**config.mk**
```make
export PLATFORM = asap7
export DESIGN_NAME = wb_arbiter
export DESIGN_NICKNAME = d
export VERILOG_FILES = /design/src/rtl/wb_arbiter.sv
export SDC_FILE = /design/constraint.sdc
export NUM_CORES = 1
export LEC_CHECK = 0
export ABC_AREA = 1
export ABC_CLOCK_PERIOD_IN_PS = 780
export BUFFER_PORTS_ARGS = -buffer_cell BUFx2_ASAP7_75t_R
export CORE_AREA = 3 3 18.1 18.3
export CORNER = TC
export CTS_CLUSTER_SIZE = 30
export DETAILED_ROUTE_END_ITERATION = 6
export DIE_AREA = 0 0 21.1 21.3
export GPL_TIMING_DRIVEN = 0
export PLACE_DENSITY = 0.81
export SYNTH_ARGS = -nofsm -noshare
export SYNTH_HDL_FRONTEND = slang
export SYNTH_SLANG_ARGS = --single-unit
```
**constraint.sdc**
```tcl
# times in ps, capacitances in fF
create_clock -name clk -period 780 [get_ports clk]
set_input_delay 117 -clock clk [delete_from_list [all_inputs] [get_ports clk]]
set_output_delay 117 -clock clk [all_outputs]
set_load 0.5 [all_outputs]
```
**src/rtl/wb_arbiter.sv**
```systemverilog
// -----------------------------------------------------------------------------
// wb_arbiter
//   Shares the single register-file write port between the in-order pipeline
//   writeback and a long-latency unit (mul/div). Long-latency results are
//   buffered in a 2-entry FIFO. The pipeline normally wins the port. A starve
//   counter forces one drain cycle when a buffered result has waited
//   STARVE_LIMIT cycles.
//
// Handshake (mu path): a result transfers on any rising edge where
//   mu_valid=1 and mu_ready=1. mu_ready depends only on FIFO occupancy, never
//   on mu_valid. The producer must hold rd/data stable while mu_valid=1 and
//   mu_ready=0.
//
// Ports
//   clk, rst_n        clock, asynchronous active-low reset
//   pipe_*            pipeline writeback request (valid, rd, data select)
//   pipe_stall        pipeline must hold its writeback stage this cycle
//   mu_valid/ready    long-latency result handshake
//   mu_rd, mu_data    long-latency result payload
//   rf_we/waddr/wdata registered register-file write port
//   mu_pending        at least one buffered mu result not yet written
// -----------------------------------------------------------------------------
module wb_arbiter #(
  parameter int unsigned STARVE_LIMIT = 4
) (
  input  logic        clk,
  input  logic        rst_n,
  input  logic        pipe_valid,
  input  logic [4:0]  pipe_rd,
  input  logic        pipe_mem_to_reg,
  input  logic [31:0] pipe_alu_result,
  input  logic [31:0] pipe_mem_data,
  output logic        pipe_stall,
  input  logic        mu_valid,
  output logic        mu_ready,
  input  logic [4:0]  mu_rd,
  input  logic [31:0] mu_data,
  output logic        rf_we,
  output logic [4:0]  rf_waddr,
  output logic [31:0] rf_wdata,
  output logic        mu_pending
);

  typedef enum logic {
    NORMAL      = 1'b0,
    FORCE_DRAIN = 1'b1
  } state_t;

  localparam logic [3:0] LIMIT = 4'(STARVE_LIMIT);

  state_t      state_q, state_d;
  logic [1:0]  count_q, count_d;
  logic        head_q, head_d;
  logic [3:0]  starve_q, starve_d;
  logic [4:0]  fifo_rd_q   [2];
  logic [4:0]  fifo_rd_d   [2];
  logic [31:0] fifo_data_q [2];
  logic [31:0] fifo_data_d [2];
  logic        rf_we_q, rf_we_d;
  logic [4:0]  rf_waddr_q, rf_waddr_d;
  logic [31:0] rf_wdata_q, rf_wdata_d;

  logic        mu_accept;
  logic        own_pipe;
  logic        own_fifo;
  logic        wr_idx;

  // All outputs below are functions of registered state only.
  assign mu_ready   = (count_q != 2'd2);
  assign pipe_stall = (state_q == FORCE_DRAIN);
  assign mu_pending = (count_q != 2'd0);
  assign rf_we      = rf_we_q;
  assign rf_waddr   = rf_waddr_q;
  assign rf_wdata   = rf_wdata_q;

  always_comb begin
    state_d     = state_q;
    count_d     = count_q;
    head_d      = head_q;
    starve_d    = starve_q;
    fifo_rd_d   = fifo_rd_q;
    fifo_data_d = fifo_data_q;
    rf_we_d     = 1'b0;
    rf_waddr_d  = rf_waddr_q;
    rf_wdata_d  = rf_wdata_q;
    own_pipe    = 1'b0;
    own_fifo    = 1'b0;

    mu_accept = mu_valid && (count_q != 2'd2);

    // Port ownership: the forced drain cycle ignores the pipeline entirely.
    if (state_q == FORCE_DRAIN) begin
      own_fifo = (count_q != 2'd0);
    end else if (pipe_valid) begin
      own_pipe = 1'b1;
    end else begin
      own_fifo = (count_q != 2'd0);
    end

    // x0 writes consume their source but never assert the write enable;
    // address/data only move on a real write.
    if (own_pipe && (pipe_rd != 5'd0)) begin
      rf_we_d    = 1'b1;
      rf_waddr_d = pipe_rd;
      rf_wdata_d = pipe_mem_to_reg ? pipe_mem_data : pipe_alu_result;
    end else if (own_fifo && (fifo_rd_q[head_q] != 5'd0)) begin
      rf_we_d    = 1'b1;
      rf_waddr_d = fifo_rd_q[head_q];
      rf_wdata_d = fifo_data_q[head_q];
    end

    // Tail slot is head+count; with count<2 when accepting this is always
    // the slot not holding the live head, so a simultaneous pop keeps order.
    wr_idx = head_q ^ count_q[0];
    if (mu_accept) begin
      fifo_rd_d[wr_idx]   = mu_rd;
      fifo_data_d[wr_idx] = mu_data;
    end
    if (own_fifo) begin
      head_d = ~head_q;
    end
    count_d = count_q + 2'(mu_accept) - 2'(own_fifo);

    if ((count_q == 2'd0) || own_fifo) begin
      starve_d = 4'd0;
    end else begin
      starve_d = starve_q + 4'd1;
    end

    case (state_q)
      NORMAL:      if (starve_d == LIMIT) state_d = FORCE_DRAIN;
      FORCE_DRAIN: state_d = NORMAL;
      default:     state_d = NORMAL;
    endcase
  end

  always_ff @(posedge clk or negedge rst_n) begin
    if (!rst_n) begin
      state_q     <= NORMAL;
      count_q     <= 2'd0;
      head_q      <= 1'b0;
      starve_q    <= 4'd0;
      fifo_rd_q   <= '{default: 5'd0};
      fifo_data_q <= '{default: 32'd0};
      rf_we_q     <= 1'b0;
      rf_waddr_q  <= 5'd0;
      rf_wdata_q  <= 32'd0;
    end else begin
      state_q     <= state_d;
      count_q     <= count_d;
      head_q      <= head_d;
      starve_q    <= starve_d;
      fifo_rd_q   <= fifo_rd_d;
      fifo_data_q <= fifo_data_d;
      rf_we_q     <= rf_we_d;
      rf_waddr_q  <= rf_waddr_d;
      rf_wdata_q  <= rf_wdata_d;
    end
  end

endmodule
```
After elaboration in Yosys (flattened, before gate mapping)
Cells that the tools add are included.

operators by class
  add/subtract/negate cells = 3
  $lt $le $gt $ge = 3
  eq/ne operators = 2
  muxes and demuxes = 26
  bitwise operators = 5
  reductions and logical operators = 10

operators by type and width
  cell                                                       number
  two-way mux 32 bit                                         7
  bitwise mux 64 bit                                         1
  demux 32 bit (select 1 bit)                                1
  two-way mux 5 bit                                          6
  bitwise mux 10 bit                                         1
  nonzero test 5 bit                                         2
  two-way mux 1 bit                                          7
  demux 5 bit (select 1 bit)                                 1
  adder 4 x 1 -> 4 bit (second input constant)               1
  == test 4 x 3 -> 1 bit (second input constant)             1
  greater-or-equal comparator 2 bit (second input constant)  2
  logical AND 1 bit                                          4
  two-way mux 4 bit                                          1
  inverter 1 -> 2 bit                                        2
  nonzero test 2 bit                                         2
  adder 2 x 1 -> 2 bit                                       1
  logical NOT 2 bit                                          1
  < comparator 2 x 1 -> 1 bit (second input constant)        1
  inequality test 2 bit (second input constant)              1
  inverter 1 bit                                             2
  case mux 1 bit (2 select lines)                            1
  subtractor 2 x 1 -> 2 bit                                  1
  logical OR 1 bit                                           1
  bitwise XOR 1 bit                                          1

word-level totals
  flip-flop bits (word level) = 120
  input bits = 111
  output and inout port bits = 41
  logic and storage cells = 60

Logic depth before layout (Yosys ltp)
Gate-level depths: netlist of the first run.

  word-level depth = 8
  mapped depth = 11
  depth with buffers taken out = 8

Worst setup path after synthesis of the first run
OpenSTA, ideal clock, no wires.

  path kind = input -> register
  from = input pipe_valid
  to = register rf_waddr_q[0] (netlist: rf_waddr[0])
  setup time = 21.7 ps
  arrival = 282.4 ps
  required time = 758.3 ps
  slack = 475.9 ps
  cell stages on the path = 7
  buffers on the path = 2
  cells stage by stage = AND2x4 > INVx1 > AOI21x1 > BUFx3 > BUFx2 > OAI21x1 > NAND2x2

on the way
  word-level cells in the longest chain between the ends = 4
  elaborated cells between the ends (all ways) = 8
  classes of those cells = mux: 5; reduce/logical: 3

ends and longest elaborated chain
  element                                                         line      RTL
  from (decl)                                                     28        input logic pipe_valid,
  two-way mux 1 bit                                               94        end else if (pipe_valid) begin
  two-way mux 1 bit                                               92        if (state_q == FORCE_DRAIN) begin
  logical AND 1 bit (on tied branches)                            102, 106
  two-way mux 5 bit / nonzero test 2 bit (equally long branches)  --
  to (signal assigned)                                            156       rf_waddr_q <= rf_waddr_d;
  to (decl)                                                       60        logic [4:0] rf_waddr_q, rf_waddr_d;

Parallel ways exist; a longest one is shown, timed or not.
A chain may end at the register's enable or synchronous reset.

Final worst setup path of the first run
  from = register count_q[1]
  to = output mu_ready

on the way
  word-level cells in the longest chain between the ends = 1

ends and longest elaborated chain
  element                 line  RTL
  from (decl)             52    logic [1:0] count_q, count_d;
  from (signal assigned)  150   count_q <= count_d;
  inequality test 2 bit   69    assign mu_ready = (count_q != 2'd2);
  to (decl)               35    output logic mu_ready,

No other way between the ends.

==> flow_metrics.py, run 1 <==
metrics = {
    "sta": {
        "fin_crit_ps": 342,
        "fmax_mhz": 2920,
        "fin_crit_sh_pct": 43.8,
        "hold_viol_final": 0,
        "setup_viol": 0,
        "tns_ps": 0,
        "fin_skew_ps": 8.93,
        "maxSlewHeadroom_pct": 66.2,
        "tightest_slew_ps": 108,
        "drv_slew": 0,
        "rsz0062_at_grt": "no",
    },
    "route": {
        "wl_per_cell_um": 2.15,
        "drc_errors": 0,
        "ant_nets": 0,
        "vias_per_cell": 6.29,
        "num_vias": 7474,
        "drt-initial-drc-count": 135,
        "drt-total-wl_um": 2560,
        "drtPass1Iterations": 3,
    },
    "synth": {
        "synth_cell_types": 26,
        "synth_xor_area_share_pct": 1.02,
        "yosysSeqAreaShare_pct": 40.8,
        "ys_ff_latch": 120,
        "synth_comb_area_leader": "simple AND/OR/NAND/NOR gates",
        "synth_cells": 775,
        "ys_warn_count": 1,
        "post_synth_and_or_nand_nor_area_fraction_pct": 29.2,
        "yosys.area_share.adder_pct": 0,
        "synth_compound_area_share_pct": 20.0,
        "avgSynthCellArea_um2": 0.144,
        "synthesis.area_um2": 112,
    },
    "power_and_ir_drop": {
        "p_switching_uw": 501,
        "p_sw_share_pct": 41.5,
        "leakagePower_uw": 0.0887,
        "power.share.clock_pct": 16.2,
        "internal_power_uw": 704,
        "p_seq_share_pct": 30.3,
        "vdd_drop_max_v": 0.00263,
        "p_per_area_nw_per_um2": 8770,
        "share_comb_of_total_power_pct": 53.5,
    },
    "layout": {
        "stdcell_count": 1188,
        "design_area_um2": 137,
        "area_growth_pct": 23.1,
        "fill_cells": 1177,
        "layout-drive-gt1-share_pct": 31.5,
        "nNetsFinal": 1176,
        "diodes": 0,
    },
    "cts": {
        "cts.htree.levels": 4,
        "cts_tree": "built",
        "cts_made_buffers": 17,
        "clockRootBuffer": "BUFx4",
        "cts.clk_slew.worst_paths_ps": 18,
        "cts_setup_buffers": 0,
        "cts-resized-gates": 0,
        "cts_max_path_buffers": 2,
        "worstSkewPairLatency_ps": 88,
        "clkSinkCount": 120,
        "ctsHoldBuffers": 0,
    },
    "place": {
        "placed_area_um2": 132,
        "place_congestion": 0.572,
        "dpl.hpwl_um": 2140,
        "dp.cells": 1156,
        "port_buffers": 150,
    },
    "die": {
        "die_x_um": 21.1,
        "ios": 152,
        "start_util_pct": 49.9,
        "core-area_um2": 224,
        "dieHeight_um": 21.3,
        "dieArea_um2": 449,
        "rows": 55,
    },
    "global_route": {
        "grt_pass1_vias": 7128,
        "grt_pass1_wl_um": 3940,
        "grt_use_total_pct": 6.97,
        "grt_max_degree": 49,
        "overflow": 0,
    },
    "critical_path": {
        "path_class": "reg -> out",
        "path_max_fanout": 3,
        "required_ps": 663,
        "worstSetupStartpointType": "flip-flop",
        "end_kind": "primary output",
        "cp_data_arrival_time_ps": 225,
        "reg2reg_slack_ps": 479,
    },
    "hold_path": {
        "hp-class": "in -> async",
    },
    "run_status": {
        "status": "completed",
    },
    "flow_run": {
        "maxCapViolations": 0,
    },
}
==> Yosys cell counts <==
cell type | count | area, µm²
NAND3x1 | 19 | 3.05
AO21x1 | 107 | 9.36
INVx2 | 1 | 0.0583
BUFx6f | 8 | 1.17
BUFx3 | 5 | 0.437
DFFASRHQNx1 | 120 | 45.5
AND2x2 | 37 | 3.24
NAND2x1 | 54 | 4.72
AND2x4 | 1 | 0.146
AOI21x1 | 34 | 3.97
INVx4 | 1 | 0.0875
AND5x1 | 1 | 0.117
XNOR2x2 | 1 | 0.160
AND3x1 | 5 | 0.437
NAND2x2 | 35 | 5.10
OR3x1 | 1 | 0.0875
NAND3x2 | 19 | 5.54
INVx1 | 83 | 3.63
XOR2x2 | 5 | 0.802
TIEHIx1 | 1 | 0.0437
BUFx2 | 31 | 2.26
OAI21x1 | 77 | 8.98
BUFx4f | 5 | 0.583
BUFx12f | 7 | 1.84
XOR2x1 | 1 | 0.175
NOR2x1 | 116 | 10.1
==> final timing paths <==
path | startpoint | to | cells past startpoint
min reg2reg | starve_q[3]$_DFF_PN0_ | pipe_stall$_DFF_PN0_ | 1
min in group clk | mu_data[0] | fifo_data_q[32]$_DFFE_PN0P_ | 2
min | rst_n | rf_wdata[10]$_DFFE_PN0P_ | 1
max in group asynchronous | rst_n | fifo_data_q[15]$_DFFE_PN0P_ | 3
max | count_q[1]$_DFF_PN0_ | mu_ready | 3
max reg2reg | head_q$_DFFE_PN0P_ | rf_wdata[21]$_DFFE_PN0P_ | 9
==> cell families after synthesis <==
family / after synthesis
buffers and inverters: 141
AOI/OAI and AO/OA: 218
and+or+nand+nor: 288
xor gates and xnor gates: 7
other: 1
DFF: 120
==> layer usage <==
layer | global-route usage [%] | routed length, µm | part of all wire [%] | vias to the layer above
M6 | 0 | 0 | 0 | 0
M3 | 12.6 | 1110 | 44 | 444
M7 | 0 | 0 | 0 | -
M1 | - | - | - | 2899
M4 | 3.25 | 321 | 13 | 144
M5 | 4.57 | 263 | 10 | 4
M2 | 14.2 | 856 | 33 | 3983
==> worst max-delay path: stages (launching register included) <==
cell	delay, ps
DFFASRHQNx1	76
INVx1	26
NAND2x2	14
BUFx2	21
==> placed cells by master (no fill, tap or decap), drive strengths merged <==
master,Yosys,layout
AND2,38,38
AND3,5,5
AND5,1,1
AO21,107,107
AOI21,34,34
BUF,56,226
CKINVDC,0,3
DFFASRHQN,120,120
INV,85,96
NAND2,89,89
NAND3,38,38
NOR2,116,116
OAI21,77,77
OR3,1,1
TIEHI,1,120
XNOR2,1,1
XOR2,6,6
==> area by class of cell <==
class	count	area, µm²	area share (%)
plain buffers	56	6.28	4.57
clock buffers	18	3.57	2.60
clock inverters	14	2.01	1.46
inverters	85	3.78	2.75
multi-input cells	513	56.0	40.8
flip-flops and latches	120	45.5	33.1
well taps	110	3.21	2.33
tie cells	120	5.25	3.82
repair buffers	152	11.8	8.60
==> flip-flops by register name, indices dropped and copies added (netlist names) <==
signal       flops
fifo_rd_q       10
head_q           1
count_q          2
fifo_data_q     64
starve_q         4
pipe_stall       1
rf_we            1
rf_waddr         5
rf_wdata        32
==> power groups by stage <==
stage | logic, µW | registers [µW] | clock network, µW
floorplan | 542 | 364 | 0
global placement | 642 | 368 | 0
detailed placement | 651 | 370 | 0
CTS | 653 | 366 | 196
global route | 682 | 370 | 203
finish | 645 | 366 | 195
==> metrics by stage <==
step	power [µW]	setup slack, ps	util [%]	hold slack (ps)
2_1_floorplan	905	476	-	70.4
3_3_place_gp	1010	431	58.5	72.5
3_5_place_dp	1020	429	58.9	74.1
4_1_cts	1210	435	61.4	43.0
5_1_grt	1260	424	61.4	37.2
6_report	1210	438	61.4	39.4
Power figures use the tool's default switching activity.
==> inputs of run 2 (changes only) <==
--- a/config.mk
+++ b/config.mk
@@ -6,7 +6,7 @@
 export NUM_CORES = 1
 export LEC_CHECK = 0
 export ABC_AREA = 1
-export ABC_CLOCK_PERIOD_IN_PS = 780
+export ABC_CLOCK_PERIOD_IN_PS = 292
 export BUFFER_PORTS_ARGS = -buffer_cell BUFx2_ASAP7_75t_R
 export CORE_AREA = 3 3 18.1 18.3
 export CORNER = TC
@@ -14,7 +14,7 @@
 export DETAILED_ROUTE_END_ITERATION = 6
 export DIE_AREA = 0 0 21.1 21.3
 export GPL_TIMING_DRIVEN = 0
-export PLACE_DENSITY = 0.81
+export PLACE_DENSITY = 0.84
 export SYNTH_ARGS = -nofsm -noshare
 export SYNTH_HDL_FRONTEND = slang
 export SYNTH_SLANG_ARGS = --single-unit
==> constraint.sdc (replaced) <==
# times in ps, capacitances in fF
create_clock -name clk -period 292 [get_ports clk]
set_input_delay 43.8 -clock clk [delete_from_list [all_inputs] [get_ports clk]]
set_output_delay 43.8 -clock clk [all_outputs]
set_load 0.5 [all_outputs]
==> run 2 against run 1 <==
  * Core utilization is 3.3 points higher
  * Global-route usage hardly changed
  * Clock-buffer cell count is 3 higher
  * Setup slack worse by 440 ps
  * Final cell count is 8.3% higher
  * Design area is 5.4% higher
  * Die area stayed put
  * Total power grew to 2.7 times the previous value
  * Critical path depth is 7 higher
  * Clock power grew to 2.7 times the previous value
  * Register-to-register slack worse by 480 ps
  * Flip-flop and latch count stayed put
  * Critical path type is now reg -> reg
  * Critical endpoint is now rf_wdata[8]$_DFFE_PN0P_
==> flow_metrics.py, run 2 (synthesized netlist as in run 1, its figures left out) <==
metrics = {
    "critical_path": {
        "reg2reg_depth": 10,
        "crit_start": "head_q$_DFFE_PN0P_",
        "cp_data_arrival_time_ps": 352,
        "required_ps": 355,
        "crit_chain": "BUFx12 > BUFx12f > OAI21x1 > NAND2x1 > NOR2x1 > AOI21x1 > BUFx6f > BUFx12f > OAI21x1 > NAND2x2",
        "path_max_fanout": 10,
        "reg2reg_slack_ps": 3,
        "r2r_start": "head_q$_DFFE_PN0P_",
        "r2r_end": "rf_wdata[8]$_DFFE_PN0P_",
        "path_class": "reg -> reg",
        "critPathCapture": "rf_wdata[8]$_DFFE_PN0P_",
        "worstSetupStartpointType": "flip-flop",
        "slowest_delay_ps": 59,
        "crit_path_top_delay_cell": "DFFASRHQNx1",
        "end_kind": "flip-flop",
    },
    "die": {
        "ios": 152,
        "start_util_pct": 49.9,
        "rows": 55,
        "core-area_um2": 224,
        "dieArea_um2": 449,
        "die_x_um": 21.1,
        "dieHeight_um": 21.3,
    },
    "layout": {
        "fill_cells": 1146,
        "nNetsFinal": 1275,
        "area_growth_pct": 29.8,
        "regMostFlops": "fifo_data_q",
        "layout-drive-gt1-share_pct": 37.6,
        "layout_commonest_cell": "BUFx2",
        "largest_reg_flops": 64,
        "design_area_um2": 145,
        "final_cell_mix": "BUFx2 (263), DFFASRHQNx1 (120), TIEHIx1 (120)",
        "diodes": 0,
    },
    "route": {
        "num_vias": 7908,
        "vias_per_cell": 6.14,
        "drt-m2-wl_um": 863,
        "ant_nets": 0,
        "drt-total-wl_um": 2590,
        "dr_wl_m3_um": 1190,
        "drt-initial-drc-count": 93,
        "drc_errors": 0,
        "dr_wl_m4_um": 313,
        "wl_per_cell_um": 2.01,
        "drtPass1Iterations": 5,
    },
    "cts": {
        "worstSkewPairLatency_ps": 84,
        "cts_tree": "built",
        "clkSinkCount": 120,
        "clockRootBuffer": "BUFx4",
        "cts.clk_slew.worst_paths_ps": 15,
        "cts_max_path_buffers": 2,
        "cts_made_buffers": 17,
        "cts.htree.levels": 4,
    },
    "place": {
        "pre_cts_slack_ps": -0.925,
        "placed_area_um2": 132,
        "dpl.hpwl_um": 2130,
        "place_congestion": 0.572,
        "port_buffers": 150,
    },
    "power_and_ir_drop": {
        "leakagePower_uw": 0.0967,
        "power.share.clock_pct": 15.7,
        "p_switching_uw": 1350,
        "internal_power_uw": 1950,
        "p_per_area_nw_per_um2": 22800,
        "p_sw_share_pct": 40.9,
        "power_uw": 3300,
        "vdd_drop_max_v": 0.00814,
        "share_comb_of_total_power_pct": 54.7,
        "p_seq_share_pct": 29.7,
    },
    "sta": {
        "fin_crit_ps": 289,
        "setup_viol": 0,
        "rsz0062_at_grt": "yes",
        "tightest_slew_ps": 144,
        "drv_slew": 0,
        "fin_skew_ps": 5.53,
        "maxSlewHeadroom_pct": 54.9,
        "tns_ps": 0,
        "setup_slack_ps": 2.73,
        "worst_hold_slack_ps": 3.42,
        "fmax_mhz": 3460,
        "hold_viol_final": 0,
        "fin_crit_sh_pct": 99.1,
    },
    "flow_run": {
        "maxCapViolations": 0,
    },
    "global_route": {
        "grt_pass1_wl_um": 3990,
        "grt_use_total_pct": 6.99,
        "grt_max_degree": 50,
        "overflow": 0,
        "grt_pass1_vias": 7547,
    },
    "run_status": {
        "status": "completed",
    },
    "hold_path": {
        "hp-class": "in -> reg",
    },
}
run 2: layout make-up:
class / count / area [µm²] / share of cell area [%]
multi-input cells: 513 / 56.2 / 38.8
well taps: 110 / 3.21 / 2.21
clock inverters: 11 / 1.28 / 0.886
repair buffers: 251 / 19.3 / 13.3
flip-flops and latches: 120 / 45.5 / 31.4
clock buffers: 21 / 3.92 / 2.71
inverters: 85 / 3.81 / 2.63
tie cells: 120 / 5.25 / 3.62
plain buffers: 56 / 6.43 / 4.44
run 2: power groups by stage:
stage / sequential [µW] / clock [µW] / combinational [µW]
after floorplan: 972 / 0 / 1450
after global placement: 984 / 0 / 1710
after detailed placement: 987 / 0 / 1740
after CTS: 978 / 521 / 1770
after global routing: 992 / 539 / 1910
final: 979 / 517 / 1800
run 2: how the worst min path moves through the flow:
stage	startpoint	end	slack, ps	depth (start not counted)
final	pipe_rd[4]	rf_waddr[4]$_DFFE_PN0P_	3	5
after global routing	pipe_rd[4]	rf_waddr[4]$_DFFE_PN0P_	0.7	5
after CTS	mu_data[23]	fifo_data_q[23]$_DFFE_PN0P_	0.07	3
after detailed placement	rst_n	rf_wdata[11]$_DFFE_PN0P_	59	1
after global placement	mu_data[5]	fifo_data_q[5]$_DFFE_PN0P_	70	2
after floorplan	rst_n	count_q[0]$_DFF_PN0_	23	0
run 2: stage by stage:
step / std cells / utilization [%]
after floorplan: 894 / -
after global placement: 1154 / 58.5
after detailed placement: 1156 / 58.9
after CTS: 1268 / 63.9
after global routing: 1287 / 64.8
final: 1287 / 64.8
run 2: layer usage:
metal  part of all wire [%]  GRT usage (%)
M7                        0              0
M6                        0              0
M5                      8.5           3.93
M4                       12           2.64
M3                       46           13.0
M2                       33           14.9
run 2: what timing repair did:
item | in CTS | in global routing
hold endpoints to repair | 107 | 10
pin swaps | 0 | 6
setup endpoints to repair | 22 | 30
hold buffers | 78 | 8
setup buffers | 2 | 10
resized for setup | 1 | 14
cloned | 0 | 1
run 2: critical path, delay by kind of cell (launching register included):
kind | cells | cell delay [ps]
simple gates | 3 | 47
compound gates | 3 | 51
buf+inv | 4 | 102
flops | 1 | 59
==> inputs of run 3 (changes only) <==
--- a/config.mk
+++ b/config.mk
@@ -6,7 +6,7 @@
 export NUM_CORES = 1
 export LEC_CHECK = 0
 export ABC_AREA = 1
-export ABC_CLOCK_PERIOD_IN_PS = 292
+export ABC_CLOCK_PERIOD_IN_PS = 331
 export BUFFER_PORTS_ARGS = -buffer_cell BUFx2_ASAP7_75t_R
 export CORE_AREA = 3 3 18.1 18.3
 export CORNER = TC
@@ -14,7 +14,7 @@
 export DETAILED_ROUTE_END_ITERATION = 6
 export DIE_AREA = 0 0 21.1 21.3
 export GPL_TIMING_DRIVEN = 0
-export PLACE_DENSITY = 0.84
+export PLACE_DENSITY = 0.73
 export SYNTH_ARGS = -nofsm -noshare
 export SYNTH_HDL_FRONTEND = slang
 export SYNTH_SLANG_ARGS = --single-unit
==> constraint.sdc (replaced) <==
# times in ps, capacitances in fF
create_clock -name clk -period 331 [get_ports clk]
set_input_delay 49.65 -clock clk [delete_from_list [all_inputs] [get_ports clk]]
set_output_delay 49.65 -clock clk [all_outputs]
set_load 0.5 [all_outputs]
==> run 3 against run 2 <==
  * Non-clock buffer count fell by 49
  * Sequential share of layout area is 0.67 points higher
  * Core utilization fell by 1.4 points
  * Setup slack gained 32 ps
  * Clock-buffer cell count shrank 3
  * Clock power fell by 7.9%
  * Total power decreased by 13%
  * Via count decreased by 2.7%
  * Design area down 2.1%
  * Clock skew increased by 0.56 ps
  * Largest cell class unchanged
  * Largest power group unchanged
==> flow_metrics.py, run 3 (synthesized netlist as in run 1, its figures left out) <==
metrics = {
    "run_status": {
        "status": "completed",
    },
    "cts": {
        "worstSkewPairLatency_ps": 84,
        "clockRootBuffer": "BUFx4",
        "cts_made_buffers": 17,
        "cts.clk_slew.worst_paths_ps": 16,
        "cts.htree.levels": 4,
        "clkSinkCount": 120,
        "cts_max_path_buffers": 2,
        "cts_tree": "built",
    },
    "sta": {
        "hold_viol_final": 0,
        "fin_crit_ps": 296,
        "maxSlewHeadroom_pct": 60.0,
        "fmax_mhz": 3370,
        "fin_crit_sh_pct": 89.5,
        "tightest_slew_ps": 128,
        "fin_skew_ps": 6.09,
        "tns_ps": 0,
        "drv_slew": 0,
        "setup_viol": 0,
        "setup_slack_ps": 34.7,
        "rsz0062_at_grt": "no",
    },
    "critical_path": {
        "path_class": "reg -> reg",
        "crit_family": "buffers and inverters",
        "path_max_fanout": 10,
        "cp_common_cell": "BUFx12f",
        "path_buf_inv": 4,
        "reg2reg_slack_ps": 35,
        "crit_path_top_delay_cell": "DFFASRHQNx1",
        "slowest_delay_ps": 68,
        "worstSetupStartpointType": "flip-flop",
        "cp_data_arrival_time_ps": 359,
        "end_kind": "flip-flop",
        "crit_chain": "BUFx12f > BUFx12f > OAI21x1 > NAND2x1 > OAI21x1 > BUFx6f > BUFx12f > NAND3x2 > NAND2x2",
        "required_ps": 394,
    },
    "route": {
        "drt-initial-drc-count": 118,
        "num_vias": 7691,
        "vias_per_cell": 6.21,
        "ant_nets": 0,
        "drc_errors": 0,
        "drt-total-wl_um": 2600,
        "wl_per_cell_um": 2.10,
        "drtPass1Iterations": 3,
    },
    "hold_path": {
        "hp-class": "in -> async",
    },
    "die": {
        "die_x_um": 21.1,
        "start_util_pct": 49.9,
        "dieArea_um2": 449,
        "ios": 152,
        "core-area_um2": 224,
        "dieHeight_um": 21.3,
        "rows": 55,
    },
    "power_and_ir_drop": {
        "p_per_area_nw_per_um2": 20300,
        "vdd_drop_max_v": 0.00785,
        "leakagePower_uw": 0.0922,
    },
    "layout": {
        "layout-drive-gt1-share_pct": 34.6,
        "fill_cells": 1240,
        "nNetsFinal": 1226,
        "stdcell_count": 1238,
        "area_growth_pct": 27.1,
        "largest_reg_flops": 64,
        "final_util_pct": 63.4,
        "layout_commonest_cell": "BUFx2",
        "diodes": 0,
        "regMostFlops": "fifo_data_q",
        "design_area_um2": 142,
        "final_cell_mix": "BUFx2 (230), DFFASRHQNx1 (120), TIEHIx1 (120)",
    },
    "place": {
        "dp.cells": 1156,
        "port_buffers": 150,
        "placed_area_um2": 132,
        "dpl.hpwl_um": 2120,
        "pre_cts_slack_ps": 37.9,
        "place_congestion": 0.577,
    },
    "global_route": {
        "grt_pass1_wl_um": 3960,
        "grt_pass1_vias": 7113,
        "grt_use_total_pct": 6.94,
        "grt_max_degree": 55,
        "overflow": 0,
    },
    "flow_run": {
        "maxCapViolations": 0,
    },
}
## run 3: final timing paths
path | start | end | cells after the start
setup reg to reg | head_q$_DFFE_PN0P_ | rf_wdata[24]$_DFFE_PN0P_ | 9
max in group asynchronous | rst_n | head_q$_DFFE_PN0P_ | 4
setup / recovery | head_q$_DFFE_PN0P_ | rf_wdata[24]$_DFFE_PN0P_ | 9
hold reg to reg | starve_q[3]$_DFF_PN0_ | pipe_stall$_DFF_PN0_ | 1
min in group clk | mu_rd[1] | fifo_rd_q[1]$_DFFE_PN0P_ | 3
hold / removal | rst_n | rf_wdata[9]$_DFFE_PN0P_ | 3
## run 3: worst register-to-register path, stage delays in order (launching register included)
cell	delay, ps
DFFASRHQNx1	68
BUFx12f	28
BUFx12f	22
OAI21x1	23
NAND2x1	18
OAI21x1	23
BUFx6f	32
BUFx12f	33
NAND3x2	18
NAND2x2	11
## run 3: per-layer routing
layer  vias up  routed length [µm]  global-route usage [%]  share of wire, %
M1        2999                   -                       -                 -
M2        4156                 954                    15.3                37
M3         407                1120                    12.2                43
M4         127                 291                    3.00                11
M5           2                 227                    3.86               8.7
M6           0                   0                       0                 0
M7           -                   0                       0                 0
## run 3: repair_timing
action,in CTS,in global routing
hold endpoints to repair,101,16
hold buffers,39,11
setup buffers,0,0
resized for setup,0,0
## run 3: final cells by class
class / count / area, µm² / share of cell area, %
plain buffers: 56 / 6.28 / 4.43
repair buffers: 202 / 15.4 / 10.8
clock buffers: 18 / 3.57 / 2.52
inverters: 85 / 3.78 / 2.66
well taps: 110 / 3.21 / 2.26
clock inverters: 14 / 2.86 / 2.01
multi-input cells: 513 / 56.0 / 39.5
flip-flops and latches: 120 / 45.5 / 32.1
tie cells: 120 / 5.25 / 3.70
## run 3: metrics by stage
stage | power, µW | hold slack (ps)
2_1_floorplan | 2130 | 28.5
3_3_place_gp | 2390 | 73.1
3_5_place_dp | 2410 | 64.9
4_1_cts | 2890 | 1.00
5_1_grt | 2990 | -0.0492
6_report | 2870 | 2.74
## run 3: report_power, final
part	leakage [µW]	internal [µW]	switching (µW)
combinational	0.0643	688	848
clock	0.00735	253	223
sequential	0.0206	730	130
total	0.0922	1670	1200
